--- src/rtl/register_file_mp_pkg.sv ---
// Shared definitions for the multi-port register file and its clear controller.
package register_file_mp_pkg;

  localparam int XLEN    = 32;
  localparam int NUM_GPR = 32;

  typedef logic [$clog2(NUM_GPR)-1:0] t_register_index;

  typedef enum logic {
    ST_IDLE  = 1'b0,
    ST_CLEAR = 1'b1
  } clr_state_e;

endpackage

--- src/rtl/register_file_mp_clear_ctrl.sv ---
// Clear sequencer: walks every register index once, writing zero.
//
// state    | meaning
// ---------+------------------------------------------------------------
// ST_IDLE  | normal operation, waiting for a clear request
// ST_CLEAR | zeroing register clr_idx this cycle; busy, writes blocked
module register_file_clear_ctrl
  import register_file_mp_pkg::*;
#(
  parameter int NUM_REGS = NUM_GPR,
  localparam int IDX_W   = $clog2(NUM_REGS)
) (
  input  logic             i_clk,
  input  logic             i_rst,
  input  logic             i_clear,
  output logic             o_busy,
  output logic             o_clr_we,
  output logic [IDX_W-1:0] o_clr_idx
);

  clr_state_e       state, state_nxt;
  logic [IDX_W-1:0] clr_idx, clr_idx_nxt;

  // State and index registers; reset lands directly in the clear sequence.
  always_ff @(posedge i_clk or posedge i_rst) begin
    if (i_rst) begin
      state   <= ST_CLEAR;
      clr_idx <= '0;
    end else begin
      state   <= state_nxt;
      clr_idx <= clr_idx_nxt;
    end
  end

  // Next-state, index advance and busy/clear-write outputs.
  always_comb begin
    state_nxt   = state;
    clr_idx_nxt = clr_idx;
    o_busy      = 1'b0;
    o_clr_we    = 1'b0;
    case (state)
      ST_IDLE: begin
        if (i_clear) begin
          state_nxt   = ST_CLEAR;
          clr_idx_nxt = '0;
        end
      end
      ST_CLEAR: begin
        o_busy      = 1'b1;
        o_clr_we    = 1'b1;
        clr_idx_nxt = clr_idx + IDX_W'(1);
        if (clr_idx == IDX_W'(NUM_REGS - 1)) begin
          state_nxt = ST_IDLE;
        end
      end
      default: begin
        state_nxt = ST_IDLE;
      end
    endcase
  end

  assign o_clr_idx = clr_idx;

endmodule

--- src/rtl/register_file_mp.sv ---
// Multi-port register file: NUM_READ combinational read ports, two write
// ports (port 1 wins on collision), optional write-to-read forwarding,
// optional hard-wired zero register and a sequenced clear.
module register_file_mp
  import register_file_mp_pkg::*;
#(
  parameter int DATA_WIDTH = XLEN,
  parameter int NUM_REGS   = NUM_GPR,
  parameter int NUM_READ   = 2,
  parameter int BYPASS     = 1,
  parameter int ZERO_REG   = 1,
  localparam int IDX_W     = $clog2(NUM_REGS)
) (
  input  logic                                i_clk,
  input  logic                                i_rst,
  input  logic [NUM_READ-1:0][IDX_W-1:0]      i_raddr,
  output logic [NUM_READ-1:0][DATA_WIDTH-1:0] o_rdata,
  input  logic                                i_we0,
  input  logic [IDX_W-1:0]                    i_waddr0,
  input  logic [DATA_WIDTH-1:0]               i_wdata0,
  input  logic                                i_we1,
  input  logic [IDX_W-1:0]                    i_waddr1,
  input  logic [DATA_WIDTH-1:0]               i_wdata1,
  input  logic                                i_clear,
  output logic                                o_busy
);

  logic [DATA_WIDTH-1:0] mem [NUM_REGS];
  logic                  clr_we;
  logic [IDX_W-1:0]      clr_idx;
  logic                  wr_open;
  logic                  we0_ok;
  logic                  we1_ok;

  register_file_clear_ctrl #(
    .NUM_REGS (NUM_REGS)
  ) u_clear_ctrl (
    .i_clk     (i_clk),
    .i_rst     (i_rst),
    .i_clear   (i_clear),
    .o_busy    (o_busy),
    .o_clr_we  (clr_we),
    .o_clr_idx (clr_idx)
  );

  // A clear request in the same cycle as a write takes priority and drops it.
  assign wr_open = !o_busy && !i_clear;
  assign we0_ok  = i_we0 && wr_open && (ZERO_REG == 0 || i_waddr0 != '0);
  assign we1_ok  = i_we1 && wr_open && (ZERO_REG == 0 || i_waddr1 != '0);

  // Array update; the later port-1 assignment wins an index collision.
  // No reset here: contents are zeroed only by the clear sequence.
  always_ff @(posedge i_clk) begin
    if (clr_we) begin
      mem[clr_idx] <= '0;
    end else begin
      if (we0_ok) mem[i_waddr0] <= i_wdata0;
      if (we1_ok) mem[i_waddr1] <= i_wdata1;
    end
  end

  // Read muxing: busy and the zero register override everything, then forwarding.
  always_comb begin
    o_rdata = '0;
    for (int r = 0; r < NUM_READ; r++) begin
      if (o_busy) begin
        o_rdata[r] = '0;
      end else if (ZERO_REG != 0 && i_raddr[r] == '0) begin
        o_rdata[r] = '0;
      end else if (BYPASS != 0 && we1_ok && i_waddr1 == i_raddr[r]) begin
        o_rdata[r] = i_wdata1;
      end else if (BYPASS != 0 && we0_ok && i_waddr0 == i_raddr[r]) begin
        o_rdata[r] = i_wdata0;
      end else begin
        o_rdata[r] = mem[i_raddr[r]];
      end
    end
  end

endmodule

--- config.mk ---
export PLATFORM = asap7
export DESIGN_NAME = register_file_mp
export DESIGN_NICKNAME = d
export VERILOG_FILES = /design/src/rtl/register_file_mp_pkg.sv /design/src/rtl/register_file_mp_clear_ctrl.sv /design/src/rtl/register_file_mp.sv
export SDC_FILE = /design/constraint.sdc
export NUM_CORES = 2
export LEC_CHECK = 0
export BUFFER_PORTS_ARGS = -buffer_cell BUFx4_ASAP7_75t_R
export CAP_MARGIN = 20
export CORE_UTILIZATION = 60
export CORNER = BC
export DETAILED_ROUTE_END_ITERATION = 8
export PLACE_DENSITY = 0.79
export SLEW_MARGIN = 20
export SYNTH_ARGS = -nofsm -noshare
export SYNTH_HDL_FRONTEND = slang
export SYNTH_SLANG_ARGS = --single-unit
export TNS_END_PERCENT = 10
--- constraint.sdc ---
# times in ps, capacitances in fF
create_clock -name i_clk -period 330 [get_ports i_clk]
set_input_delay 66 -clock i_clk [delete_from_list [all_inputs] [get_ports i_clk]]
set_output_delay 66 -clock i_clk [all_outputs]
set_load 1 [all_outputs]
==> flow_summary.json <==
{
  "status": "finished, violations left",
  "violations": "setup timing",
  "dp_hpwl_mm": 28.49,
  "io_buffers": 153,
  "relSlewSlack_pct": 43.66,
  "clock_sink_count": 1030,
  "p_seq_share_pct": 39.4,
  "final_area_um2": 1200,
  "skew_ps": 12.83,
  "grt_pass1_vias": 88527,
  "cts_made_buffers": 56,
  "clkTransAtPathRegs_ps": 14,
  "wl_m2_mm": 9.911,
  "wire_per_inst_um": 3.828,
  "io_pins": 154,
  "drv_slew": 0,
  "fin_ws_ps": -58.81,
  "worstPathRequired_ps": 264,
  "m4WireLength_mm": 9.502,
  "hold_viol": 0,
  "grt_max_degree": 73,
  "combPwrFrac_pct": 30.1,
  "r2r_cells": 9,
  "antenna_cells": 0,
  "overflow": 0,
  "die_height_um": 45.60,
  "hold_class": "primary input to flip-flop",
  "ys.flop_type": "DFFHQNx1",
  "die-area_um2": 2080,
  "drt-pass1-iter-count": 6,
  "synth.distinct_cells": 39,
  "crit_type": "primary input to output pin",
  "vias_per_cell": 9.891,
  "antenna_left": 0,
  "drive_above_1_share_pct": 32.55,
  "r2r_end": "mem[27][29]$_DFFE_PP_",
  "internal-power_mw": 10.48,
  "area_growth_pct": 5.231,
  "r2r-start": "u_clear_ctrl.state$_DFF_PP1_",
  "crit_fanout": 47,
  "drc": 0,
  "min_period_ps": 388.8,
  "period_share_pct": 117.8,
  "ir_worst_vdd_uv": 13150,
  "placed_cell_area_um2": 1166,
  "cp_slowest_cell": "OA211x2",
  "layout.nets": 10257,
  "max_stage_delay_ps": 53,
  "gp_congestion": 0.6909,
  "vias": 104994,
  "track_usage_pct": 22.05,
  "p_leak_nw": 939.1,
  "syn_avg_cell_area_um2": 0.1104,
  "htree_levels": 2,
  "whs_path_depth": 3,
  "dieWidth_um": 45.60,
  "critical_path.endpoint": "o_rdata[30]",
  "clockPowerShare_pct": 30.5,
  "start_util_pct": 60.29,
  "rrSetupSlack_ps": 24,
  "synth_warnings": 1,
  "crit_top_cell": "BUFx4",
  "hold_ws_ps": 16.56,
  "crit_start": "i_raddr[2]",
  "cts_tree": "built",
  "startpoint_type": "primary input",
  "drt_iter0_drc": 3797,
  "syn_area_um2": 1141,
  "cp.arrival_ps": 323,
  "cts-root-buf": "BUFx16f",
  "switchingPower_mw": 4.949,
  "p_per_area_nw_per_um2": 12850,
  "wl_mm": 40.64,
  "finalSetupViolCount": 64,
  "syn-instance-count": 10332,
  "tightest_slew_ps": 180.3,
  "rsz0062_at_grt": "yes",
  "fp.coreArea_um2": 1892,
  "synth_seq_area_share_pct": 26.38,
  "max_freq_mhz": 2572,
  "clock_path_buffers": 3,
  "ys_ff_latch": 1030,
  "rows": 161,
  "swShare_pct": 32.08,
  "clock_latency_ps": 82,
  "maxCapViolCount": 0,
  "endpoint_kind": "output pin",
  "highest_layer": "M7",
  "path_cells": "BUFx4, BUFx3, OA211x2, OA21x2, OR4x1, AO31x2, AO21x2, BUFx4",
  "grt_first_pass_wirelength_mm": 55.93,
  "async_flop_share_pct": 0.5825,
  "wl_m3_mm": 18.39
}
-- metrics by stage --
stage | worst slack, ps | total power [mW] | instances | util [%] | TNS, ps
floorplan | 11.10 | 9.788 | 10337 | - | 0
global placement | -44.29 | 10.66 | 10505 | 61.62 | -2442
detailed placement | -44.63 | 10.71 | 10505 | 61.62 | -2588
CTS | -63.33 | 15.23 | 10615 | 63.43 | -3605
global route | -62.46 | 15.56 | 10615 | 63.44 | -3515
finish | -58.81 | 15.43 | 10615 | 63.44 | -3078
-- final cells by class --
type	count	area, um^2
multi-input cells	7060	694.7
fillers	9541	691.6
flip-flops and latches	1030	300.9
repair buffers	1025	117.1
inverters	989	43.36
clock buffers	80	30.05
well taps	403	11.75
clock inverters	22	2.216
tie cells	6	0.2624
-- placed cells by master (no fill, tap or decap), drive strengths merged, types with 7 or more instances in the layout --
| cell type | n |
|---|---|
| BUF | 1105 |
| OA211 | 718 |
| AO22 | 54 |
| NOR2 | 438 |
| INV | 1011 |
| AND3 | 1872 |
| OR4 | 117 |
| OA221 | 75 |
| AND2 | 85 |
| NAND2 | 782 |
| OA21 | 271 |
| XNOR2 | 22 |
| AO31 | 51 |
| AND4 | 7 |
| AO221 | 165 |
| DFFHQN | 1024 |
| AO21 | 2376 |
-- state kept, by name, summed over array words and instances (netlist names) --
| register | cells |
|---|---|
| mem | 1024 |
| u_clear_ctrl.o_clr_idx | 5 |
| u_clear_ctrl.state | 1 |
-- synth_stat cells, types with 2 or more instances --
master / count / area [um^2]
NOR3x1: 2 / 0.3208
NAND2x2: 28 / 4.082
BUFx6f: 168 / 24.49
BUFx2: 1023 / 74.58
OR5x1: 5 / 0.5832
AO221x1: 165 / 24.06
AND4x2: 2 / 0.2333
BUFx3: 48 / 4.199
AO21x2: 868 / 88.59
OR3x1: 3 / 0.2624
AND3x1: 1872 / 163.8
OA211x2: 718 / 83.75
XNOR2x2: 22 / 3.528
AO21x1: 1508 / 131.9
DFFHQNx1: 1024 / 298.6
AND2x2: 84 / 7.348
OA21x2: 271 / 27.66
AOI22x1: 3 / 0.4374
AND4x1: 5 / 0.5103
OA22x2: 2 / 0.2916
INVx1: 989 / 43.26
OA221x2: 75 / 17.50
OR4x1: 117 / 11.94
BUFx4f: 13 / 1.516
NAND3x1: 2 / 0.3208
AO31x2: 51 / 11.90
AO22x1: 54 / 7.086
NOR2x1: 438 / 38.32
AO32x1: 4 / 0.4666
NAND2x1: 754 / 65.96
DFFASRHQNx1: 6 / 2.274
-- cell families (layout without fill, tap and decap cells) --
logic type / count (synthesis) / count (layout) / share of synthesized area, %
XOR/XNOR: 23 / 23 / 0.3234
buffers and inverters: 2241 / 2116 / 12.98
flip-flops: 1030 / 1030 / 26.38
AND/OR/NAND/NOR: 3315 / 3315 / 25.77
AO/OA/AOI/OAI: 3722 / 3722 / 34.55
other: 1 / 6 / 0.003835
-- power by group through the flow --
stage                     Sequential, mW  Clock (mW)  Combinational [mW]
final                               6.08        4.71                4.64
after global routing                6.10        4.78                4.68
after global placement              6.24           0                4.42
after detailed placement            6.24           0                4.47
after CTS                           6.08        4.65                4.50
after floorplan                     6.19           0                3.60
-- critical path, delay by kind of cell --
family	cells	cell delay (ps)
compound gates	4	111
buf+inv	3	88
simple gates	1	33
-- metal layers --
| metal | global-route usage [%] | vias up |
|---|---|---|
| M1 | - | 35651 |
| M2 | 43.82 | 53918 |
| M3 | 43.27 | 13018 |
| M4 | 13.48 | 2171 |
| M5 | 7.751 | 232 |
| M6 | 0.4474 | 4 |
| M7 | 0.05274 | - |
-- worst min path at each step --
stage                        startpoint                           end  slack [ps]
floorplan           mem[0][0]$_DFFE_PP_           mem[0][0]$_DFFE_PP_          36
global placement    mem[0][2]$_DFFE_PP_           mem[0][2]$_DFFE_PP_          37
detailed placement  mem[0][2]$_DFFE_PP_           mem[0][2]$_DFFE_PP_          37
CTS                             i_clear  u_clear_ctrl.state$_DFF_PP1_           1
global route                    i_clear  u_clear_ctrl.state$_DFF_PP1_          11
finish                          i_clear  u_clear_ctrl.state$_DFF_PP1_          17
-- repair_timing --
action                     in CTS  in global routing
hold buffers                    2                  0
hold endpoints to repair        6                  0
setup buffers                   3                  0
setup endpoints to repair      64                 64
gates resized for setup        60                 11
cloned                          3                  0
pin swaps                      11                  2
No activity file was read; power rests on OpenSTA's default activity.
